### src/rtl/text_pkg.sv
// Shared constants and state types for the text page streamer.
package text_pkg;
  localparam int ROM_AW = 5;
  localparam int CHAR_W = 7;
  localparam logic [CHAR_W-1:0] ASCII_SP = 7'h20;
  localparam logic [7:0] ASCII_CR = 8'h0D;
  localparam logic [7:0] ASCII_LF = 8'h0A;

  typedef enum logic [2:0] {IDLE, SCAN, EMIT, CR, LF, DONE} state_t;
  typedef enum logic [1:0] {PH_ADDR, PH_LOAD, PH_WAIT} phase_t;
endpackage

### src/rtl/text_page_streamer_if.sv
// Byte link from the page streamer to the serial transmitter.
interface text_page_streamer_if;
  logic [7:0] tx_data;
  logic       tx_valid;
  logic       tx_ready;

  modport master (output tx_data, output tx_valid, input tx_ready);
  modport slave  (input tx_data, input tx_valid, output tx_ready);
endinterface

### src/rtl/text_page_streamer_tx_byte_holder.sv
// Single-entry valid/ready output register; a load may replace a byte in its handshake cycle.
module text_page_streamer_tx_byte_holder (
  input  logic       clk,
  input  logic       rst_n,
  input  logic       load,
  input  logic [7:0] load_data,
  input  logic       flush,
  input  logic       ready,
  output logic [7:0] data,
  output logic       valid
);
  always_ff @(posedge clk or negedge rst_n) begin
    if (!rst_n) begin
      data  <= '0;
      valid <= 1'b0;
    end else if (flush) begin
      data  <= '0;
      valid <= 1'b0;
    end else if (load) begin
      data  <= load_data;
      valid <= 1'b1;
    end else if (valid && ready) begin
      valid <= 1'b0;
    end
  end
endmodule

### src/rtl/text_page_streamer.sv
// Walks the text ROM row by row and streams each (optionally trimmed) row plus CR LF.
// States: IDLE wait start | SCAN find last non-space | EMIT send chars | CR | LF | DONE pulse
module text_page_streamer
  import text_pkg::*;
#(
  parameter int ROWS = 32,
  parameter int COLS = 32,
  parameter int TRIM = 1
) (
  input  logic                  clk,
  input  logic                  rst_n,
  input  logic                  start,
  input  logic                  abort,
  output logic [ROM_AW-1:0]     rom_row,
  output logic [ROM_AW-1:0]     rom_col,
  input  logic [CHAR_W-1:0]     rom_digit,
  text_page_streamer_if.master  tx,
  output logic                  busy,
  output logic                  done
);
  localparam logic [ROM_AW-1:0] ROW_LAST = ROM_AW'(ROWS - 1);
  localparam logic [ROM_AW-1:0] COL_LAST = ROM_AW'(COLS - 1);

  state_t            state_q, state_d;
  phase_t            phase_q, phase_d;
  logic [ROM_AW-1:0] row_q, row_d, col_q, col_d, last_q, last_d;
  logic              load, flush, hs, valid_w;
  logic [7:0]        load_data, data_w;

  always_ff @(posedge clk or negedge rst_n) begin
    if (!rst_n) begin
      state_q <= IDLE;
      phase_q <= PH_ADDR;
      row_q   <= '0;
      col_q   <= '0;
      last_q  <= '0;
    end else begin
      state_q <= state_d;
      phase_q <= phase_d;
      row_q   <= row_d;
      col_q   <= col_d;
      last_q  <= last_d;
    end
  end

  always_comb begin
    state_d   = state_q;
    phase_d   = phase_q;
    row_d     = row_q;
    col_d     = col_q;
    last_d    = last_q;
    load      = 1'b0;
    load_data = '0;
    flush     = 1'b0;
    hs        = valid_w && tx.tx_ready;
    if (abort) begin
      state_d = IDLE;
      phase_d = PH_ADDR;
      row_d   = '0;
      col_d   = '0;
      last_d  = '0;
      flush   = 1'b1;
    end else begin
      unique case (state_q)
        IDLE: if (start) begin
          row_d   = '0;
          phase_d = PH_ADDR;
          if (TRIM != 0) begin
            state_d = SCAN;
            col_d   = COL_LAST;
          end else begin
            state_d = EMIT;
            col_d   = '0;
            last_d  = COL_LAST;
          end
        end
        SCAN: begin
          // Address cycle first, then compare the digit returned for it.
          if (phase_q == PH_ADDR) begin
            phase_d = PH_LOAD;
          end else if (rom_digit != ASCII_SP) begin
            state_d = EMIT;
            last_d  = col_q;
            col_d   = '0;
            phase_d = PH_ADDR;
          end else if (col_q == '0) begin
            state_d   = CR;
            load      = 1'b1;
            load_data = ASCII_CR;
          end else begin
            col_d   = col_q - 1'b1;
            phase_d = PH_ADDR;
          end
        end
        EMIT: begin
          unique case (phase_q)
            PH_ADDR: phase_d = PH_LOAD;
            PH_LOAD: begin
              load      = 1'b1;
              load_data = {1'b0, rom_digit};
              phase_d   = PH_WAIT;
            end
            default: if (hs) begin
              phase_d = PH_ADDR;
              if (col_q == last_q) begin
                state_d   = CR;
                load      = 1'b1;
                load_data = ASCII_CR;
              end else begin
                col_d = col_q + 1'b1;
              end
            end
          endcase
        end
        CR: if (hs) begin
          state_d   = LF;
          load      = 1'b1;
          load_data = ASCII_LF;
        end
        LF: if (hs) begin
          phase_d = PH_ADDR;
          if (row_q == ROW_LAST) begin
            state_d = DONE;
          end else begin
            row_d = row_q + 1'b1;
            if (TRIM != 0) begin
              state_d = SCAN;
              col_d   = COL_LAST;
            end else begin
              state_d = EMIT;
              col_d   = '0;
              last_d  = COL_LAST;
            end
          end
        end
        DONE: begin
          state_d = IDLE;
          row_d   = '0;
          col_d   = '0;
        end
        default: state_d = IDLE;
      endcase
    end
  end

  text_page_streamer_tx_byte_holder u_holder (
    .clk       (clk),
    .rst_n     (rst_n),
    .load      (load),
    .load_data (load_data),
    .flush     (flush),
    .ready     (tx.tx_ready),
    .data      (data_w),
    .valid     (valid_w)
  );

  assign tx.tx_data  = data_w;
  assign tx.tx_valid = valid_w;
  assign rom_row     = row_q;
  assign rom_col     = col_q;
  assign busy        = (state_q != IDLE) && (state_q != DONE);
  assign done        = (state_q == DONE);
endmodule
### src/flat_wrapper.sv
// flat-port wrapper written by rule: the top's interface ports become plain ports
module text_page_streamer_flat import text_pkg::*;
#(
  parameter int ROWS = 32,
  parameter int COLS = 32,
  parameter int TRIM = 1
)
  (clk, rst_n, start, abort, rom_row, rom_col, rom_digit, busy, done, tx_tx_data, tx_tx_valid, tx_tx_ready);
  text_page_streamer_if tx_i ();
  input  logic clk;
  input  logic rst_n;
  input  logic start;
  input  logic abort;
  output logic [ROM_AW-1:0] rom_row;
  output logic [ROM_AW-1:0] rom_col;
  input  logic [CHAR_W-1:0] rom_digit;
  output logic busy;
  output logic done;
  output wire logic [$bits(tx_i.tx_data)-1:0] tx_tx_data;
  output wire logic [$bits(tx_i.tx_valid)-1:0] tx_tx_valid;
  input wire logic [$bits(tx_i.tx_ready)-1:0] tx_tx_ready;
  assign tx_tx_data = tx_i.tx_data;
  assign tx_tx_valid = tx_i.tx_valid;
  assign tx_i.tx_ready = tx_tx_ready;
  text_page_streamer #(.ROWS(ROWS), .COLS(COLS), .TRIM(TRIM)) u_core (.clk(clk), .rst_n(rst_n), .start(start), .abort(abort), .rom_row(rom_row), .rom_col(rom_col), .rom_digit(rom_digit), .tx(tx_i), .busy(busy), .done(done));
endmodule
### config.mk
export PLATFORM = ihp-sg13g2
export DESIGN_NAME = text_page_streamer_flat
export DESIGN_NICKNAME = d
export VERILOG_FILES = /design/src/rtl/text_pkg.sv /design/src/rtl/text_page_streamer_if.sv /design/src/rtl/text_page_streamer_tx_byte_holder.sv /design/src/rtl/text_page_streamer.sv /design/src/flat_wrapper.sv
export SDC_FILE = /design/constraint.sdc
export NUM_CORES = 1
export LEC_CHECK = 0
export BUFFER_PORTS_ARGS = -buffer_cell sg13g2_buf_2
export CORE_MARGIN = 30
export CORE_UTILIZATION = 60
export DETAILED_ROUTE_END_ITERATION = 6
export PLACE_DENSITY = 0.95
export SYNTH_ARGS = -nofsm -noshare
export SYNTH_HDL_FRONTEND = slang
export SYNTH_SLANG_ARGS = --single-unit
### constraint.sdc
create_clock -name clk -period 3.6 [get_ports clk]
set_clock_uncertainty 0.05 [all_clocks]
set_input_delay 0.36 -clock clk [delete_from_list [all_inputs] [get_ports clk]]
set_output_delay 0.36 -clock clk [all_outputs]
set_load 0.02 [all_outputs]
==> results.toml, run 1 <==
[cts]
clock_path_buffers = 2
ctsHoldBuffers = 0
cts-root-buf = "buf_4"
h-tree-depth = 2
cts_tree = "done"
cts.sinks = 28
insertion_delay_ns = 0.20
cts_setup_buffers = 0
clkSlewWorstSetupHoldPaths_ns = 0.05
cts_resized = 0
cts_made_buffers = 5

[setup_path]
worstPathArrival_ns = 1.72
cpPeakStageDelay_ns = 0.33
cp-start-kind = "register"
cp_top_family = "simple AND/OR/NAND/NOR gates"
crit_type = "register to register"
cp-end-kind = "register"
rr_worst_depth = 7
r2r_end = "u_core.rom_col[2]"
slowest_stage = "nand4_1"
timing.rr.start = "u_core.state_q[1]"
path_max_fanout = 8
ff2ff_setup_slack_ns = 1.90
worst-path-buf-inv = 1
worstPathCellList = "buf_1, nand2b_2, nor3_2, a221oi_1, nand4_1, nand2b_1, o21ai_1"
cp.required_ns = 3.62

[sta]
tns_ns = 0
tightest_slew_ns = 0.334
slew_headroom = 0.867
setup_viol = 0
drv_slew = 0
rsz0062_at_grt = "false"
hold_viol_final = 0
hold_ws_ns = 0.257
period_needed_ns = 1.70
clock.fmax_ghz = 0.590
timing.final.crit_share = 0.471
drv_fanout = 0

[drt]
wl_per_cell_um = 24.6
dr_wl_metal3_um = 2780
via_count = 1724
first_iter_violations = 111
antenna_left = 0
dr.pass1.iters = 4
vias_per_cell = 6.61
wl_metal4_um = 349
wl_metal2_um = 3280
drc_errors = 0
routed_wl_um = 6410

[die]
die_x_um = 134
num_rows = 19
die_area_mm2 = 0.0181
start_util = 0.625
die_h_um = 134
ios = 33
nWellTaps = 0
coreArea_mm2 = 0.00531

[global_routing]
antenna_found_initial = 0
grt_use_total = 0.0492
grt_max_degree = 9
grt_pass1_wl_um = 10100
grt_pass1_vias = 1670
grt_overflow = 0

[yosys]
avgSynthCellArea_um2 = 14.7
synth-seq-area-share = 0.413
netlist_instances = 226
synth_fp_nets = 238
ys.flop_type = "dfrbpq_1"
ys_ff_latch = 28
synth_cell_types = 33
synth_warnings = 1
syn_area_mm2 = 0.00332

[pwr]
switchingPower_uw = 314
pwr_density_cell_mw_per_mm2 = 276
p_leak_nw = 121
pwr-share-comb = 0.350
total_power_mw = 1.00
pwr-share-clk = 0.118
power_frac_seq = 0.532
p_int_uw = 688
irDropWorstVdd_mv = 2.65
swShare = 0.313

[placed_design]
io_buffer_count = 31
dp_hpwl_um = 4990
gp_congestion = 0.481

[final_layout]
diodes = 0
syn_to_final_growth_pct = 9.40
layout.nets = 275
nFillCells = 279
drive_above_1_share = 0.153

[min_path]
hp-class = "register to register"
min_to = "u_core.u_holder.data[5]"
hp-start = "u_core.u_holder.data[5]"
min_path_cells = 2

[flow_run]
cap_violations = 0

[run_status]
outcome = "completed"
## metrics by stage
stage / setup WS, ns / utilization / cells / instance area [um2]
2_1_floorplan: 2.13 / - / 226 / 3320
4_1_cts: 1.91 / 0.684 / 261 / 3630
3_3_place_gp: 1.88 / 0.670 / 256 / 3560
6_report: 1.90 / 0.684 / 261 / 3630
5_1_grt: 1.74 / 0.684 / 261 / 3630
3_5_place_dp: 1.79 / 0.670 / 256 / 3560
## area by class of cell
class / instances / area [um2] / share of cell area
multi-input combinational: 178 / 1780 / 0.490
sequential: 28 / 1370 / 0.378
timing repair buffer: 43 / 368 / 0.101
clock buffer: 5 / 72.6 / 0.0200
inverter: 6 / 32.7 / 0.00900
tie: 1 / 7.26 / 0.00200
## Yosys cell counts, types with 4 or more instances
| cell type | instances | area share |
|---|---|---|
| nand3_1 | 12 | 0.033 |
| a21o_1 | 5 | 0.019 |
| nor2_1 | 17 | 0.037 |
| or3_1 | 4 | 0.015 |
| nand4_1 | 5 | 0.016 |
| inv_1 | 6 | 0.0098 |
| xor2_1 | 7 | 0.031 |
| dfrbpq_1 | 28 | 0.41 |
| nand2b_1 | 9 | 0.025 |
| a21oi_1 | 12 | 0.033 |
| or2_1 | 6 | 0.016 |
| nor3_1 | 8 | 0.022 |
| and2_1 | 8 | 0.022 |
| a22oi_1 | 5 | 0.016 |
| mux2_1 | 7 | 0.038 |
| o21ai_1 | 30 | 0.082 |
| buf_1 | 8 | 0.017 |
| nor2b_1 | 6 | 0.016 |
| nand2_1 | 21 | 0.046 |
## layer usage
metal,share of wire,GRT usage
Metal5,0,0
Metal4,0.054,0.00281
Metal3,0.43,0.0778
Metal2,0.51,0.121
## worst max-delay path by stage
stage,to,depth (start not counted),from
global route,u_core.rom_col[2],7,u_core.state_q[1]
detailed placement,u_core.rom_col[2],8,abort
finish,u_core.rom_col[2],7,u_core.state_q[1]
global placement,u_core.rom_col[2],8,abort
floorplan,u_core.rom_col[2],7,tx_tx_ready
CTS,u_core.rom_col[2],7,u_core.state_q[2]
## worst min-delay path: stages, from the launching register on
cell      delay (ns)
dfrbpq_1        0.18
nand2_1         0.05
o21ai_1         0.05
## sequential cells by signal (all words and copies together), names as in the netlist
register               count
u_core.u_holder.valid      1
u_core.state_q             3
u_core.rom_col             5
u_core.phase_q             2
u_core.rom_row             5
u_core.last_q              5
u_core.u_holder.data       7
## power by group through the flow
stage | Sequential (mW) | Clock (mW) | Combinational (mW)
after floorplan | 0.539 | 0 | 0.266
after global placement | 0.538 | 0 | 0.341
after detailed placement | 0.540 | 0 | 0.348
after CTS | 0.534 | 0.123 | 0.350
after global routing | 0.538 | 0.130 | 0.385
final | 0.533 | 0.119 | 0.350
## cells in the final DEF, fill, tap and decap left out, drive strengths merged
cell	netlist	routed
buf	13	48
nand3b	1	1
xor2	7	7
nand2b	10	10
and2	8	8
or2	6	6
dfrbpq	28	28
nand3	12	12
inv	6	6
mux2	7	7
a21oi	12	12
nor3	9	9
nand4	5	5
or3	4	4
tielo	1	1
a22oi	5	5
a21o	5	5
nor2	18	18
nor2b	6	6
nand2	21	21
nor4	4	4
o21ai	30	30
and4	1	1
xnor2	2	2
a221oi	3	3
or4	2	2
## logic make-up after synthesis
logic type,share of synthesized area
muxes,0.0383
buffers and inverters,0.0487
AOI/OAI and AO/OA,0.163
xor gates and xnor gates,0.0394
DFF,0.413
other,0.00219
and+or+nand+nor,0.295
(Power assumes the default switching activity.)
==> run 2, diff against run 1 <==
--- a/config.mk
+++ b/config.mk
@@ -7,9 +7,9 @@
 export LEC_CHECK = 0
 export BUFFER_PORTS_ARGS = -buffer_cell sg13g2_buf_2
 export CORE_MARGIN = 30
-export CORE_UTILIZATION = 60
+export CORE_UTILIZATION = 57
 export DETAILED_ROUTE_END_ITERATION = 6
-export PLACE_DENSITY = 0.95
+export PLACE_DENSITY = 0.91
 export SYNTH_ARGS = -nofsm -noshare
 export SYNTH_HDL_FRONTEND = slang
 export SYNTH_SLANG_ARGS = --single-unit
==> constraint.sdc (replaced) <==
create_clock -name clk -period 1.8 [get_ports clk]
set_clock_uncertainty 0.05 [all_clocks]
set_input_delay 0.18 -clock clk [delete_from_list [all_inputs] [get_ports clk]]
set_output_delay 0.18 -clock clk [all_outputs]
set_load 0.02 [all_outputs]
==> results.toml, run 2 (same netlist as run 1, synthesis figures left out) <==
[sta]
timing.final.crit_share = 0.809
clock.fmax_ghz = 0.687
drv_fanout = 0
tightest_slew_ns = 0.328
period_needed_ns = 1.46
hold_viol_final = 0
tns_ns = 0
setup_viol = 0
rsz0062_at_grt = "false"
slew_headroom = 0.869
drv_slew = 0

[cts]
ctsHoldBuffers = 0
h-tree-depth = 2
insertion_delay_ns = 0.20
cts_setup_buffers = 0
cts_tree = "done"
cts.sinks = 28
clock_path_buffers = 2
cts_resized = 0
cts-root-buf = "buf_4"
clkSlewWorstSetupHoldPaths_ns = 0.05
cts_made_buffers = 5

[min_path]
hp-class = "input pin to register"
min_path_cells = 3
hp-start = "rom_digit[5]"

[setup_path]
worstPathArrival_ns = 1.49
ff2ff_setup_slack_ns = 0.34
cp-start-kind = "register"
critPathCapture = "u_core.u_holder.data[4]"
r2r_end = "u_core.u_holder.data[4]"
cp-end-kind = "register"
path_depth = 6
startpoint = "u_core.rom_col[2]"
worst-path-buf-inv = 0
crit_type = "register to register"
rr_worst_depth = 6
cpPeakStageDelay_ns = 0.26
cp_top_family = "simple AND/OR/NAND/NOR gates"
timing.rr.start = "u_core.rom_col[2]"
slowest_stage = "dfrbpq_1"
path_max_fanout = 8
worstPathCellList = "or3_1, nor4_1, nand3_1, nand2_1, or2_1, o21ai_1"
cp.required_ns = 1.83

[drt]
wl_per_cell_um = 26.0
first_iter_violations = 108
drc_errors = 0
antenna_left = 0
routed_wl_um = 6880
dr.pass1.iters = 4
vias_per_cell = 6.68
via_count = 1769

[flow_run]
cap_violations = 0

[final_layout]
nFillCells = 303
regMostFlops = "u_core.u_holder.data"
multi_input_area_mm2 = 0.00178
layout.nets = 279
final_cell_mix = "buf_2, o21ai_1, dfrbpq_1"
diodes = 0
largest_reg_flops = 7
drive_above_1_share = 0.155
final_common_cell = "buf_2"
design_area_mm2 = 0.00366
regArea_mm2 = 0.00137
final_util = 0.639
syn_to_final_growth_pct = 10.3

[global_routing]
antenna_found_initial = 0
grt_pass1_vias = 1641
grt_pass1_wl_um = 10500
grt_overflow = 0
grt_use_total = 0.0505
grt_max_degree = 9

[placed_design]
io_buffer_count = 31
gp_congestion = 0.497
dpl_cell_area_mm2 = 0.00359
dp_hpwl_um = 5530

[die]
num_rows = 20
coreArea_mm2 = 0.00573
ios = 33
nWellTaps = 0
die_h_um = 136
die_area_mm2 = 0.0186
start_util = 0.579
die_x_um = 136

[pwr]
irDropWorstVdd_mv = 5.10
total_power_mw = 2.04
pwr_density_cell_mw_per_mm2 = 556
p_leak_nw = 146

[run_status]
outcome = "completed"
==> run 2: cell count changes in the layout (fill, tap and decap cells not counted) <==
cell	change
buf_2	+1
buf_1	+3
==> run 2: per-layer routing <==
layer / global-route usage / wire (um)
Metal2: 0.138 / 3720
Metal4: 0 / 330
Metal3: 0.0717 / 2810
Metal5: 0 / 25
==> run 2: area by class of cell <==
type,instances,share of cell area
Timing Repair Buffer,47,0.109
Sequential cell,28,0.375
Tie cell,1,0.00198
Inverter,6,0.00892
Clock buffer,5,0.0198
Multi-Input combinational cell,178,0.486
==> run 2: stage by stage <==
step	setup WS, ns	instances	hold WS [ns]
floorplan	0.415	226	0.226
global placement	0.371	260	0.246
detailed placement	0.300	260	0.253
CTS	0.378	265	0.0899
global route	0.217	265	0.0974
finish	0.343	265	0.0983
==> run 2: worst reg2reg max path: stages (launching register included) <==
cell and delay (ns):
dfrbpq_1 0.26, or3_1 0.23, nor4_1 0.25, nand3_1 0.20, nand2_1 0.10, or2_1 0.16, o21ai_1 0.09
==> run 2: where the power goes <==
group	internal, mW	switching (mW)	total [mW]
registers	0.980	0.0802	1.06
clock network	0.103	0.132	0.235
logic	0.303	0.439	0.742
total	1.39	0.651	2.04
==> run 2: worst min-delay path by stage <==
stage                               to  slack (ns)
2_1_floorplan         u_core.last_q[0]        0.23
3_3_place_gp   u_core.u_holder.data[6]        0.25
3_5_place_dp   u_core.u_holder.data[6]        0.25
4_1_cts        u_core.u_holder.data[5]        0.09
5_1_grt        u_core.u_holder.data[5]         0.1
6_report       u_core.u_holder.data[5]         0.1
==> run 3, diff against run 2 <==
--- a/config.mk
+++ b/config.mk
@@ -7,9 +7,9 @@
 export LEC_CHECK = 0
 export BUFFER_PORTS_ARGS = -buffer_cell sg13g2_buf_2
 export CORE_MARGIN = 30
-export CORE_UTILIZATION = 57
+export CORE_UTILIZATION = 51
 export DETAILED_ROUTE_END_ITERATION = 6
-export PLACE_DENSITY = 0.91
+export PLACE_DENSITY = 0.87
 export SYNTH_ARGS = -nofsm -noshare
 export SYNTH_HDL_FRONTEND = slang
 export SYNTH_SLANG_ARGS = --single-unit
==> constraint.sdc (replaced) <==
create_clock -name clk -period 1.24 [get_ports clk]
set_clock_uncertainty 0.05 [all_clocks]
set_input_delay 0.124 -clock clk [delete_from_list [all_inputs] [get_ports clk]]
set_output_delay 0.124 -clock clk [all_outputs]
set_load 0.02 [all_outputs]
==> results.toml, run 3 (same netlist as run 1, synthesis figures left out) <==
[cts]
insertion_delay_ns = 0.20
clkSlewWorstSetupHoldPaths_ns = 0.05
cts.sinks = 28
cts_tree = "done"
ctsHoldBuffers = 0
clock_path_buffers = 2
cts-root-buf = "buf_4"
cts_made_buffers = 5
h-tree-depth = 2

[pwr]
swShare = 0.323
switchingPower_mw = 1.07
pwr-share-comb = 0.431
total_power_mw = 3.31
pwr_density_cell_mw_per_mm2 = 785
p_int_mw = 2.24
p_leak_nw = 158
pwr-share-clk = 0.111
power_frac_seq = 0.458
irDropWorstVdd_mv = 5.95

[final_layout]
final_cell_mix = "buf_1, buf_2, o21ai_1"
layout.nets = 336
final_cells = 325
syn_to_final_growth_pct = 27.2
final_common_cell = "buf_1"
drive_above_1_share = 0.240
diodes = 0
final_util = 0.664
regMostFlops = "u_core.u_holder.data"
largest_reg_flops = 7

[setup_path]
cp-end-kind = "register"
crit_type = "register to register"
path_max_fanout = 4
cp-start-kind = "register"
worstPathArrival_ns = 1.30
cp.required_ns = 1.26

[die]
die_area_mm2 = 0.0198
coreArea_mm2 = 0.00636
die_x_um = 141
ios = 33
nWellTaps = 0
start_util = 0.522
die_h_um = 141
num_rows = 21

[sta]
drv_slew = 0
slew_headroom = 0.900
drv_fanout = 0
timing.final.crit_share = 1.03
tightest_slew_ns = 0.252
hold_viol_final = 0
rsz0062_at_grt = "true"
clock.fmax_ghz = 0.784
setup_viol = 3
period_needed_ns = 1.27
tns_ns = -0.0889
fin_ws_ns = -0.0349

[drt]
dr.pass1.iters = 4
drc_errors = 0
routed_wl_um = 8090
antenna_left = 0
wl_per_cell_um = 24.9
via_count = 2031
first_iter_violations = 120
vias_per_cell = 6.25

[placed_design]
placed_cells = 298
io_buffer_count = 31
place_ws_ns = -0.0285
dp_hpwl_um = 6190
gp_congestion = 0.510

[run_status]
outcome = "finished, violations left"
violations = "negative setup slack"

[global_routing]
grt_max_degree = 9
grt_pass1_vias = 1889
grt_overflow = 0
grt_pass1_wl_um = 12100
grt_use_total = 0.0535
antenna_found_initial = 0

[min_path]
hp-class = "input pin to register"

[flow_run]
cap_violations = 0
run 3: changes by cell type in the layout (fill, tap and decap cells not counted), sizes merged:
cell / delta
buf: +60
run 3: metal layers:
layer	vias up	GRT usage	wire, um
Metal2	908	0.149	4400
Metal5	-	0	0
Metal3	111	0.0730	3140
Metal1	1012	-	-
Metal4	0	0.000232	553
run 3: critical path, stage by stage, from the launching register on:
cell and delay [ns]:
dfrbpq_2 0.20, xor2_1 0.11, nor3_2 0.17, nand4_1 0.19
a21oi_1 0.16, buf_1 0.13, nor3_2 0.05, nor3_2 0.08
run 3: power by group through the flow:
| stage | Combinational (mW) | Sequential (mW) | Clock (mW) |
|---|---|---|---|
| after global placement | 1.23 | 1.52 | 0 |
| after detailed placement | 1.26 | 1.53 | 0 |
| after global routing | 1.54 | 1.53 | 0.409 |
| after floorplan | 0.822 | 1.58 | 0 |
| final | 1.43 | 1.52 | 0.369 |
| after CTS | 1.29 | 1.51 | 0.376 |
run 3: final cells by class:
| type | instances | area, um2 |
|---|---|---|
| clock buffer | 8 | 94.3 |
| fill | 319 | 2140 |
| inverter | 6 | 32.7 |
| multi-input combinational | 178 | 1860 |
| sequential | 28 | 1390 |
| tie | 1 | 7.26 |
| timing repair buffer | 104 | 842 |
run 3: final timing paths:
path	from	endpoint	slack, ns	cells after the start
setup / recovery	u_core.rom_col[1]	u_core.u_holder.data[3]	-0.03	7
hold / removal	rom_digit[6]	u_core.u_holder.data[6]	0.04	3
setup reg to reg	u_core.rom_col[1]	u_core.u_holder.data[3]	-0.03	7
hold reg to reg	u_core.u_holder.data[6]	u_core.u_holder.data[6]	0.27	2
max in group asynchronous	rst_n	u_core.phase_q[1]	0.72	2
min in group asynchronous	rst_n	u_core.rom_col[1]	0.11	1
run 3: repair_timing:
action / 4_1_cts / 5_1_grt
gates cloned: 0 / 0
pin swaps: 5 / 19
hold endpoints to repair: 0 / 0
gates resized for setup: 6 / 19
setup buffers: 2 / 17
endpoints found under the setup margin: 9 / 23
run 3: per-stage QoR:
step	hold WS, ns	instance area (um2)
4_1_cts	0.0378	4030
2_1_floorplan	0.170	3370
3_5_place_dp	0.242	3910
5_1_grt	0.0465	4220
3_3_place_gp	0.240	3910
6_report	0.0437	4220
